**src/rtl/clock_rate_ctrl.sv**
```systemverilog
// clock_rate_ctrl: switch-selected 1/10/100/1000 Hz time base; rate changes land on a period boundary.
// Optional switch debounce stage is built when CLOCK_RATE_CTRL_DEBOUNCE_EN is defined.
module clock_rate_ctrl #(
  parameter int CLK_HZ          = 100_000_000,
  parameter int DEBOUNCE_CYCLES = 1_000_000
) (
  input  logic       clk,
  input  logic       rst_n,
  input  logic       switch_x10,
  input  logic       switch_x100,
  input  logic       switch_x1000,
  output logic       tick,
  output logic       clk_hz,
  output logic [1:0] rate_sel,
  output logic       rate_change
);

  localparam logic [26:0] L0 = 27'(CLK_HZ - 1);
  localparam logic [26:0] L1 = 27'(CLK_HZ / 10 - 1);
  localparam logic [26:0] L2 = 27'(CLK_HZ / 100 - 1);
  localparam logic [26:0] L3 = 27'(CLK_HZ / 1000 - 1);
  localparam logic [26:0] M0 = 27'(CLK_HZ / 2 - 1);
  localparam logic [26:0] M1 = 27'(CLK_HZ / 20 - 1);
  localparam logic [26:0] M2 = 27'(CLK_HZ / 200 - 1);
  localparam logic [26:0] M3 = 27'(CLK_HZ / 2000 - 1);

  typedef enum logic {
    ST_STABLE,
    ST_PENDING
  } state_t;

  logic [2:0]  r_s1;
  logic [2:0]  r_s2;
  logic [2:0]  w_acc;
  logic [1:0]  w_req;
  logic [26:0] r_cnt;
  logic [26:0] w_last;
  logic [26:0] w_mid;
  logic        w_wrap;
  logic        w_apply;
  state_t      r_state;
  state_t      w_nstate;
  logic [1:0]  r_rate;
  logic [1:0]  r_pend;
  logic [1:0]  w_npend;
  logic        r_tick;
  logic        r_clk;
  logic        r_chg;

  always_ff @(posedge clk or negedge rst_n) begin
    if (!rst_n) begin
      r_s1 <= '0;
      r_s2 <= '0;
    end else begin
      r_s1 <= {switch_x1000, switch_x100, switch_x10};
      r_s2 <= r_s1;
    end
  end

`ifdef CLOCK_RATE_CTRL_DEBOUNCE_EN
  localparam int DW = $clog2(DEBOUNCE_CYCLES + 1);
  localparam logic [DW-1:0] DB_LAST = DW'(DEBOUNCE_CYCLES - 1);

  logic [2:0]    r_cand;
  logic [2:0]    r_acc;
  logic [DW-1:0] r_db;

  // Counter saturates once the candidate is accepted.
  always_ff @(posedge clk or negedge rst_n) begin
    if (!rst_n) begin
      r_cand <= '0;
      r_acc  <= '0;
      r_db   <= '0;
    end else if (r_s2 != r_cand) begin
      r_cand <= r_s2;
      r_db   <= '0;
    end else if (r_db == DB_LAST) begin
      r_acc  <= r_cand;
    end else begin
      r_db   <= r_db + 1'b1;
    end
  end

  assign w_acc = r_acc;
`else
  wire w_unused_db = (DEBOUNCE_CYCLES > 0);

  assign w_acc = r_s2;
`endif

  always_comb begin
    w_req = 2'd0;
    unique case (1'b1)
      w_acc[2]:             w_req = 2'd3;
      w_acc[2:1] == 2'b01:  w_req = 2'd2;
      w_acc == 3'b001:      w_req = 2'd1;
      default:              w_req = 2'd0;
    endcase
  end

  always_comb begin
    w_last = L0;
    w_mid  = M0;
    unique case (r_rate)
      2'd0: begin w_last = L0; w_mid = M0; end
      2'd1: begin w_last = L1; w_mid = M1; end
      2'd2: begin w_last = L2; w_mid = M2; end
      2'd3: begin w_last = L3; w_mid = M3; end
      default: ;
    endcase
  end

  assign w_wrap = (r_cnt == w_last);

  always_comb begin
    w_nstate = r_state;
    w_npend  = r_pend;
    w_apply  = 1'b0;
    unique case (r_state)
      ST_STABLE: begin
        if (w_req != r_rate) begin
          w_nstate = ST_PENDING;
          w_npend  = w_req;
        end
      end
      ST_PENDING: begin
        if (w_req == r_rate) begin
          w_nstate = ST_STABLE;
        end else if (w_wrap) begin
          w_nstate = ST_STABLE;
          w_apply  = 1'b1;
        end else begin
          w_npend  = w_req;
        end
      end
      default: w_nstate = ST_STABLE;
    endcase
  end

  always_ff @(posedge clk or negedge rst_n) begin
    if (!rst_n) begin
      r_state <= ST_STABLE;
      r_pend  <= 2'd0;
      r_rate  <= 2'd0;
      r_cnt   <= '0;
      r_tick  <= 1'b0;
      r_clk   <= 1'b0;
      r_chg   <= 1'b0;
    end else begin
      r_state <= w_nstate;
      r_pend  <= w_npend;
      r_cnt   <= w_wrap ? 27'd0 : r_cnt + 27'd1;
      r_tick  <= w_wrap;
      r_chg   <= w_apply;
      if (w_apply) r_rate <= r_pend;
      if (w_wrap)
        r_clk <= 1'b0;
      else if (r_cnt == w_mid)
        r_clk <= 1'b1;
    end
  end

  assign tick        = r_tick;
  assign clk_hz      = r_clk;
  assign rate_sel    = r_rate;
  assign rate_change = r_chg;

endmodule

```
**config.mk**
```make
export PLATFORM = ihp-sg13g2
export DESIGN_NAME = clock_rate_ctrl
export DESIGN_NICKNAME = d
export VERILOG_FILES = /design/src/rtl/clock_rate_ctrl.sv
export SDC_FILE = /design/constraint.sdc
export NUM_CORES = 1
export LEC_CHECK = 0
export BUFFER_PORTS_ARGS = -buffer_cell sg13g2_buf_2
export CORE_ASPECT_RATIO = 0.8
export CORE_MARGIN = 35
export CORE_UTILIZATION = 35
export DETAILED_ROUTE_END_ITERATION = 8
export GPL_ROUTABILITY_DRIVEN = 0
export MAX_ROUTING_LAYER = Metal4
export SYNTH_ARGS = -nofsm -noshare
export SYNTH_HDL_FRONTEND = slang
export SYNTH_SLANG_ARGS = --single-unit
```
**constraint.sdc**
```tcl
create_clock -name clk -period 2.5 [get_ports clk]
set_input_delay 0.5 -clock clk [delete_from_list [all_inputs] [get_ports clk]]
set_output_delay 0.5 -clock clk [all_outputs]
set_load 0.01 [all_outputs]
```
==> results of run 1 <==
synth_stat cells, drive strengths merged:
library cell  count
a221oi            2
a21o              1
nand2            12
nor2b             6
nor3              4
dfrbpq           41
and4              3
buf              10
o21ai             7
mux2              4
nand4            15
nor2             28
nand2b            6
nand3            16
inv              16
or4               3
xnor2            19
nor4              6
and2              8
a22oi             7
xor2              7
or3               3
a21oi            17
or2               4
power by group:
group          switching (mW)  internal, mW
sequential            0.00260         0.879
clock                   0.148         0.140
combinational          0.0106       0.00577
critical path, stage by stage, from the launching register on:
cell      delay (ps)
dfrbpq_1         260
buf_1            170
buf_1            180
nor2b_1          190
nand4_1          140
a22oi_1          150
and4_1           310
nand3_1          180
mux2_1           170
layout make-up:
cell class	count	area [sq um]	area share
flip-flops and latches	41	2010	0.466
repair buffers	23	183	0.0425
inverters	16	88.9	0.0206
multi-input cells	178	1860	0.432
clock inverters	7	38.1	0.00884
clock buffers	9	131	0.0303
sequential cells by signal (all words and copies together) (netlist names):
signal	count
tick	1
rate_sel	2
r_state	1
r_pend	2
rate_change	1
r_cnt	27
clk_hz	1
r_s2	3
r_s1	3
worst paths after layout:
path | startpoint | endpoint | slack, ps | cells after the start
max | rate_sel[0]$_DFFE_PN0P_ | rate_sel[0]$_DFFE_PN0P_ | 620 | 8
min | r_s1[1]$_DFF_PN0_ | r_s2[1]$_DFF_PN0_ | 200 | 0
max reg2reg | rate_sel[0]$_DFFE_PN0P_ | rate_sel[0]$_DFFE_PN0P_ | 620 | 8
min reg2reg | r_s1[1]$_DFF_PN0_ | r_s2[1]$_DFF_PN0_ | 200 | 0
max in group asynchronous | rst_n | rate_change$_DFF_PN0_ | 1450 | 3
min in group asynchronous | rst_n | tick$_DFF_PN0_ | 490 | 1
layer usage:
| metal | up-vias | GRT usage | routed length [um] | share of wire |
|---|---|---|---|---|
| Metal1 | 938 | - | - | - |
| Metal3 | 14 | 0.0602 | 3710 | 0.53 |
| Metal5 | - | - | 0 | 0 |
| Metal4 | 0 | 0 | 67 | 0.0096 |
| Metal2 | 823 | 0.0616 | 3190 | 0.46 |
placed cells by master (no fill, tap or decap), types with 3 or more instances in the layout:
cell,n
buf_1,14
or2_1,4
nand3_1,16
mux2_1,4
nor4_1,5
and4_1,3
nand2b_1,6
nor3_1,3
dfrbpq_1,41
or3_1,3
nand2_1,12
a22oi_1,7
buf_2,9
xor2_1,7
inv_1,22
nor2b_1,6
and2_1,8
xnor2_1,19
nand4_1,15
buf_4,9
a21oi_1,16
or4_1,3
o21ai_1,7
nor2_1,26
cells by family after synthesis:
logic type             synth area share
buffers and inverters            0.0612
AO/OA/AOI/OAI                    0.0827
multiplexers                     0.0176
AND/OR/NAND/NOR                   0.259
flip-flops                        0.487
XOR/XNOR                         0.0916
stage by stage:
step / power [mW] / instance area, sq um / util / hold WS [ps] / setup slack, ps
after floorplan: 0.897 / 4120 / - / 184 / 1160
after global placement: 0.909 / 4140 / 0.377 / 186 / 762
after detailed placement: 0.909 / 4140 / 0.377 / 186 / 671
after CTS: 1.20 / 4310 / 0.393 / 199 / 633
after global routing: 1.23 / 4310 / 0.393 / 198 / 485
final: 1.19 / 4310 / 0.393 / 196 / 624
==> results.md, run 1 <==
* Status: finished clean
* Clk buf depth at 2
* Maximum vdd drop at 1.95 mV
* Yosys reg bits at 41
* Post-CTS resize count at 0
* Inserted Diodes at 0
* Clk root buf: buf_4
* Grt ovf at 0
* DR vias/cell at 6.48
* Finished Layout Cells at 274
* Cell Area, Synth at 0.00412 sq mm
* CP required at 2610 ps
* Synth Instances at 245
* Crit. End Element: flop
* Rel. slew slack at 0.850
* Share of cells above drive strength 1 at 0.0876
* Post-CTS Setup Inserts at 0
* Max-slew violation count at 0
* Synth Warn # at 1
* Post-synth top area cell: dfrbpq_1
* Clk slew on worst S/H paths at 40 ps
* Yosys top cell area share at 0.487
* Initial Utilization at 0.375
* H-tree levels at 3
* Drt total wl at 6970 um
* Critical path class: flop to flop
* RSZ-0062 raised after global routing: no
* Seq/Total Area, Yosys at 0.487
* First-pass GRT wire length at 11300 um
* Power Density at 276 mW/mm^2
* Worst Setup Start Kind: flop
* Antenna viol nets, final at 0
* Largest cells by area after synthesis: dfrbpq_1, xnor2_1, nor2_1
* Global Route Usage Sum at 0.0421
* Setup violators final at 0
* DR vias at 1775
* Fin crit period at 1880 ps
* Top Ports at 10
* Std-Cell Core Area at 0.0110 sq mm
* Die width at 191 um
* Tap cells at 0
* Fin crit share at 0.750
* Max-fanout violation count at 0
* Lkg Pwr at 432 nW
* TritonCTS Buffers at 9
* TritonCTS clock tree: built
* Final hold vios at 0
* Largest net degree at the start of global routing at 9
* Die area at 0.0320 sq mm
* Final HPWL from detailed placement at 5310 um
* CTS Hold Bufs at 0
* Final nets at 274
* Routed length per instance at 25.4 um
* Fill count at 684
* DRT Pass-1 Iters at 4
* Area delta synth->final at 4.58%
* Initial antenna violation count at 0
* Maxcap violations at 0
* Crit path DAT at 1980 ps
* Clk_skew at 3.48 ps
* Type of the worst min-delay path: flop to flop
* DRC at 0
* Total placed cells including tap cells at 258
* CP max FO at 8
* Rows at 24
* 1st-iter DRT viols at 79
* Syn Area/Cell at 16.8 sq um
* Worst skew pair latency at 230 ps
* Max Fclk at 0.533 GHz
* Number of port buffers at 9
* Mapped Nets at 250
* Setup_tns at 0 ps
* # clock sinks at 41
* Actual transition at the worst max-transition pin at 377 ps
* Vias in the first global route at 1846
* Die Span Y at 167 um
* Distinct cells, synth at 32
Note: power is estimated with default switching activity, not from simulation.
==> run 2: changes to the inputs <==
--- a/config.mk
+++ b/config.mk
@@ -5,6 +5,7 @@
 export SDC_FILE = /design/constraint.sdc
 export NUM_CORES = 1
 export LEC_CHECK = 0
+export ABC_AREA = 1
 export BUFFER_PORTS_ARGS = -buffer_cell sg13g2_buf_2
 export CORE_ASPECT_RATIO = 0.8
 export CORE_MARGIN = 35
==> constraint.sdc (replaced) <==
create_clock -name clk -period 2 [get_ports clk]
set_input_delay 0.4 -clock clk [delete_from_list [all_inputs] [get_ports clk]]
set_output_delay 0.4 -clock clk [all_outputs]
set_load 0.01 [all_outputs]
==> run 2 against run 1 <==
Compared with the run above: setup slack got worse by 360 ps; first-iteration DRC count fell by 23%; area after synthesis fell by 4.8%; hold slack got worse by 5.0 ps; synthesized cell count rose by 10%; core utilization rose by 0.31 points; final cell count rose by 11%; critical path type unchanged; largest cell class unchanged; highest routed layer unchanged.
==> results.md, run 2 <==
* Power Density at 350 mW/mm^2 (+27%)
* Synth Instances at 270 (+10%)
* Final Util at 0.396 (+0.00314)
* Area delta synth->final at 8.14%
* RSZ-0062 raised after global routing: no
* Max reg flops at 27 (unchanged)
* Synth Warn # at 1 (unchanged)
* Drt total wl at 7080 um (+1.6%)
* Worst skew pair latency at 230 ps (about the same)
* Std-Cell Core Area at 0.0107 sq mm (-2.4%)
* Post-CTS resize count at 0 (unchanged)
* Final hold vios at 0 (unchanged)
* Tap cells at 0 (unchanged)
* Maxcap violations at 0 (unchanged)
* Commonest non-fill, non-tap cell in the layout: inv_1
* Clk_skew at 5.23 ps (+1.75 ps)
* CTS Hold Bufs at 0 (unchanged)
* Critical path class: flop to flop
* Fin crit share at 0.870 (+0.120)
* Clk slew on worst S/H paths at 40 ps (about the same)
* Type of the worst min-delay path: flop to flop
* Max-slew violation count at 0 (unchanged)
* Largest net degree at the start of global routing at 9 (unchanged)
* Inserted Diodes at 0 (unchanged)
* Share of cells above drive strength 1 at 0.0918 (+0.00421)
* Antenna viol nets, final at 0 (unchanged)
* Max-fanout violation count at 0 (unchanged)
* Buf+Inv Stages, Crit Path at 1 (-1)
* TritonCTS Buffers at 9 (unchanged)
* Cell family with most CP delay: simple AND/OR/NAND/NOR gates
* Initial antenna violation count at 0 (unchanged)
* First-pass GRT wire length at 11500 um (+2.4%)
* Cell Area, Synth at 0.00392 sq mm (-4.8%)
* Final nets at 305 (+11%)
* DR vias/cell at 6.10 (-5.8%)
* Register Area at 0.00201 sq mm (unchanged)
* Syn Area/Cell at 14.5 sq um (-14%)
* Max stage delay on crit path at 240 ps (-70 ps)
* Multi-input logic area at 0.00164 sq mm (-12%)
* Top reg by flops: r_cnt
* Number of port buffers at 9 (unchanged)
* Yosys top cell area share at 0.512 (+0.0248)
* # clock sinks at 41 (unchanged)
* Crit. End Element: flop
* CP max FO at 5 (-3)
* CP required at 2110 ps (-500 ps)
* Slowest CP cell: nand3_1
* H-tree levels at 3 (unchanged)
* Maximum vdd drop at 10.8 mV (+450%)
* Distinct cells, synth at 24 (-25%)
* Global Route Usage Sum at 0.0448 (+0.00271)
* Clk root buf: buf_4
* Setup_tns at 0 ps (unchanged)
* Routed length per instance at 23.2 um (-8.7%)
* Die area at 0.0310 sq mm (-3.0%)
* Actual transition at the worst max-transition pin at 250 ps (-126 ps)
* Top Ports at 10 (unchanged)
* DRC at 0 (unchanged)
* DRT Pass-1 Iters at 4 (unchanged)
* Dominant synthesized flop cell: dfrbpq_1
* 1st-iter DRT viols at 61 (-23%)
* Setup violators final at 0 (unchanged)
* TritonCTS clock tree: built
* Vias in the first global route at 1959 (+6.1%)
* Initial Utilization at 0.366 (-0.00947)
* Lkg Pwr at 416 nW (-3.7%)
* Fill count at 693 (+1.3%)
* Mapped Nets at 275 (+10%)
* Final HPWL from detailed placement at 5570 um (+4.8%)
* Crit-path cells: nand3_1 > nor3_2 > nand4_1 > nor3_2 > nand3_1 > inv_2 > nand2_2 > nor2_2 > nand2_2 > a21oi_1
* Die Span Y at 165 um (-1.4%)
* Biggest registers after layout: r_cnt (27), r_s1 (3), r_s2 (3)
* Yosys reg bits at 41 (unchanged)
* Worst Setup Start Kind: flop
* Final worst setup slack at 259 ps (-365 ps)
* Commonest cells in the netlist: dfrbpq_1, inv_1, nand2_1, nor2_1, a21oi_1
* Rel. slew slack at 0.900 (+0.0504)
* Status: finished clean
* Post-CTS Setup Inserts at 0 (unchanged)
* Max Fclk at 0.575 GHz (+7.8%)
* Most frequent cells in the layout: inv_1, dfrbpq_1, nand2_1
* Grt ovf at 0 (unchanged)
* Largest cells by area after synthesis: dfrbpq_1, nand2_1, nor2_1
* Post-synth top area cell: dfrbpq_1
* DR vias at 1862 (+4.9%)
* Die width at 188 um (-1.6%)
* Clk buf depth at 2 (unchanged)
* Placement Setup Slack at 259 ps (-412 ps)
* Total power at 1.48 mW (+25%)
* Fin crit period at 1740 ps (-135 ps)
* Fin area at 0.00424 sq mm (-1.6%)
* Crit path DAT at 1850 ps (-130 ps)
* Placed cell areas at 0.00407 sq mm (-1.7%)
* Seq/Total Area, Yosys at 0.512 (+0.0248)
* Rows at 24 (unchanged)
## run 2: cell types whose count changed after synthesis, moves of 5 or more
cell | before | now
xnor2_1 | 19 | 6
inv_1 | 15 | 41
a21oi_1 | 16 | 22
xor2_1 | 7 | 1
nand4_1 | 15 | 6
o21ai_1 | 7 | 14
nor2_1 | 26 | 33
a22oi_1 | 7 | 2
nand2_1 | 12 | 37
and2_1 | 8 | 0
nor3_1 | 3 | 18
buf_8 | 5 | 0
## run 2: through the flow
stage,hold WS [ps],cells
after floorplan,184,270
after global placement,184,289
after detailed placement,184,289
after CTS,194,305
after global routing,204,305
final,191,305
## run 2: cell type report
class                           instances  area share
Multi-Input combinational cell        182       0.387
Sequential cell                        41       0.474
Timing Repair Buffer                   22      0.0415
Clock buffer                            9      0.0308
Inverter                               44      0.0578
Clock inverter                          7     0.00899
## run 2: per-layer routing
layer	wire (um)	GRT usage	up-vias	share of wire
Metal1	-	-	992	-
Metal2	3220	0.0641	840	0.45
Metal3	3740	0.0642	30	0.53
Metal4	126	0	0	0.018
Metal5	0	-	-	0
## run 2: logic make-up after synthesis
group / share of synthesized area
compound gates: 0.0925
xor+xnor: 0.0259
buf+inv: 0.0690
flops: 0.512
simple gates: 0.300
## run 2: report_power, final
| group | switching, mW | internal (mW) |
|---|---|---|
| clock | 0.186 | 0.176 |
| sequential | 0.00215 | 1.10 |
| combinational | 0.0134 | 0.00581 |
| total | 0.202 | 1.28 |
## run 2: final timing paths
| check | depth (start not counted) | end | start | slack (ps) |
|---|---|---|---|---|
| worst min register to register | 0 | r_s2[1]$_DFF_PN0_ | r_s1[1]$_DFF_PN0_ | 190 |
| worst max register to register | 10 | r_cnt[24]$_DFF_PN0_ | r_cnt[0]$_DFF_PN0_ | 260 |
| worst min-delay path | 0 | r_s2[1]$_DFF_PN0_ | r_s1[1]$_DFF_PN0_ | 190 |
| max in group asynchronous | 3 | clk_hz$_DFFE_PN0P_ | rst_n | 1080 |
| min in group asynchronous | 1 | r_cnt[9]$_DFF_PN0_ | rst_n | 370 |
| worst max-delay path | 10 | r_cnt[24]$_DFF_PN0_ | r_cnt[0]$_DFF_PN0_ | 260 |
==> run 3: changes to the inputs <==
--- a/config.mk
+++ b/config.mk
@@ -12,7 +12,9 @@
 export CORE_UTILIZATION = 35
 export DETAILED_ROUTE_END_ITERATION = 8
 export GPL_ROUTABILITY_DRIVEN = 0
+export HOLD_SLACK_MARGIN = 0.03
 export MAX_ROUTING_LAYER = Metal4
+export SETUP_SLACK_MARGIN = 0.3
 export SYNTH_ARGS = -nofsm -noshare
 export SYNTH_HDL_FRONTEND = slang
 export SYNTH_SLANG_ARGS = --single-unit
==> run 3 against run 2 <==
Compared with the run above: clock power about the same; critical path depth up 1; sequential cell count stayed put; critical endpoint unchanged; maximum frequency up 10%; die area stayed put.
==> results.md, run 3 (synthesis gave the netlist of run 2 again) <==
* Max-slew violation count at 0 (unchanged)
* Routed length per instance at 22.9 um (-1.3%)
* Clk root buf: buf_4
* DRC at 0 (unchanged)
* CP required at 2110 ps (about the same)
* Clk slew on worst S/H paths at 50 ps (about the same)
* Grt ovf at 0 (unchanged)
* 1st-iter DRT viols at 63 (+3.3%)
* DR vias at 1909 (+2.5%)
* Final hold slack at 191 ps (+0.0990 ps)
* Die width at 188 um (unchanged)
* R2r startpoint: r_cnt[0]$_DFF_PN0_
* Biggest registers after layout: r_cnt (27), r_s1 (3), r_s2 (3)
* Lkg Pwr at 412 nW (-1.1%)
* FF-to-FF setup slack at 420 ps (+160 ps)
* Share of cells above drive strength 1 at 0.111 (+0.0193)
* Critical path class: flop to flop
* Status: finished clean
* Max reg flops at 27 (unchanged)
* Placed cell areas at 0.00407 sq mm (unchanged)
* Vias in the first global route at 1966 (+0.36%)
* Register Area at 0.00201 sq mm (about the same)
* Actual transition at the worst max-transition pin at 234 ps (-16.6 ps)
* DR vias/cell at 6.06 (-0.73%)
* Top reg by flops: r_cnt
* Max Fclk at 0.634 GHz (+10%)
* Worst R2R End: r_cnt[24]$_DFF_PN0_
* Setup_tns at 0 ps (unchanged)
* Min-Delay Endpoint: r_s2[1]$_DFF_PN0_
* Number of port buffers at 9 (unchanged)
* Worst Setup Start Kind: flop
* # clock sinks at 41 (unchanged)
* Largest net degree at the start of global routing at 9 (unchanged)
* Most frequent cells in the layout: inv_1, dfrbpq_1, nand2_1
* Hold Startpoint: r_s1[1]$_DFF_PN0_
* Crit path DAT at 1680 ps (-170 ps)
* Type of the worst min-delay path: flop to flop
* Global Route Usage Sum at 0.0451 (+0.000303)
* Rel. slew slack at 0.907 (+0.00660)
* Clk_skew at 5.26 ps (+0.0321 ps)
* First-pass GRT wire length at 11600 um (+0.75%)
* Maximum vdd drop at 10.8 mV (about the same)
* Initial Utilization at 0.366 (unchanged)
* Final nets at 315 (+3.3%)
* Die Span Y at 165 um (unchanged)
* Multi-input logic area at 0.00166 sq mm (+0.88%)
* Final HPWL from detailed placement at 5570 um (unchanged)
* Fin area at 0.00434 sq mm (+2.4%)
* CTS Hold Bufs at 0 (unchanged)
* Tap cells at 0 (unchanged)
* Area delta synth->final at 10.7%
* R2R cell count at 11 (+1)
* Clk buf depth at 2 (unchanged)
* Power Density at 342 mW/mm^2 (-2.2%)
* Final hold vios at 0 (unchanged)
* Antenna viol nets, final at 0 (unchanged)
* Rows at 24 (unchanged)
* Top Ports at 10 (unchanged)
* Inserted Diodes at 0 (unchanged)
* Setup violators final at 0 (unchanged)
* Total power at 1.48 mW (about the same)
* TritonCTS clock tree: built
* H-tree levels at 3 (unchanged)
* Std-Cell Core Area at 0.0107 sq mm (unchanged)
* RSZ-0062 raised after global routing: no
* Worst skew pair latency at 230 ps (about the same)
* Hold depth at 0 (unchanged)
* Fin crit share at 0.788 (-0.0822)
* Commonest non-fill, non-tap cell in the layout: inv_1
* CP max FO at 5 (unchanged)
* Fill count at 685 (-1.2%)
* Maxcap violations at 0 (unchanged)
* TritonCTS Buffers at 9 (unchanged)
* Initial antenna violation count at 0 (unchanged)
* Max-fanout violation count at 0 (unchanged)
* DRT Pass-1 Iters at 4 (unchanged)
* Drt total wl at 7220 um (+1.9%)
* Crit. End Element: flop
* Die area at 0.0310 sq mm (unchanged)
* Fin crit period at 1580 ps (-164 ps)
[run 3: area by class of cell]
type,instances,share of cell area
clock buffer,9,0.0301
clock inverter,7,0.00878
multi-input combinational,182,0.382
inverter,44,0.0569
timing repair buffer,32,0.0594
sequential,41,0.463
[run 3: what timing repair did]
action / in CTS / in global routing
gates resized for setup: 0 / 5
pin swaps: 2 / 4
setup buffers: 2 / 8
endpoints found under the setup margin: 4 / 19
[run 3: worst max-delay path by stage]
| stage | slack [ps] | from | to |
|---|---|---|---|
| after floorplan | 430 | r_cnt[0]$_DFF_PN0_ | r_cnt[23]$_DFF_PN0_ |
| after global placement | 280 | r_cnt[0]$_DFF_PN0_ | r_cnt[24]$_DFF_PN0_ |
| after detailed placement | 260 | r_cnt[0]$_DFF_PN0_ | r_cnt[23]$_DFF_PN0_ |
| after CTS | 340 | rate_sel[1]$_DFFE_PN0P_ | rate_sel[0]$_DFFE_PN0P_ |
| after global routing | 280 | r_cnt[0]$_DFF_PN0_ | r_cnt[24]$_DFF_PN0_ |
| final | 420 | r_cnt[0]$_DFF_PN0_ | r_cnt[24]$_DFF_PN0_ |
[run 3: stage by stage]
step           setup WS, ps   util  std cells
2_1_floorplan           428      -        270
3_3_place_gp            283  0.380        289
3_5_place_dp            259  0.380        289
4_1_cts                 340  0.398        307
5_1_grt                 283  0.405        315
6_report                424  0.405        315
[run 3: where the power goes]
group	switching, mW	internal (mW)
Clock	0.187	0.175
Sequential	0.00215	1.10
Combinational	0.0135	0.00581
Total	0.203	1.28
[run 3: metal layers]
layer,share of wire,GRT usage,wire length [um],vias up
Metal4,0.025,0,181,0
Metal3,0.52,0.0643,3780,35
Metal1,-,-,-,1012
Metal2,0.45,0.0650,3260,862
Metal5,0,-,0,-
[run 3: worst max-delay path, cell delays in order, from the launching register on]
cell and delay, ps:
dfrbpq_1 220, nand3_1 160, nor3_2 110, nand4_1 180, nor3_2 200, nand3_1 130, buf_4 110, inv_2 50
nand2_2 60, nor2_2 90, nand2_2 70, a21oi_1 80
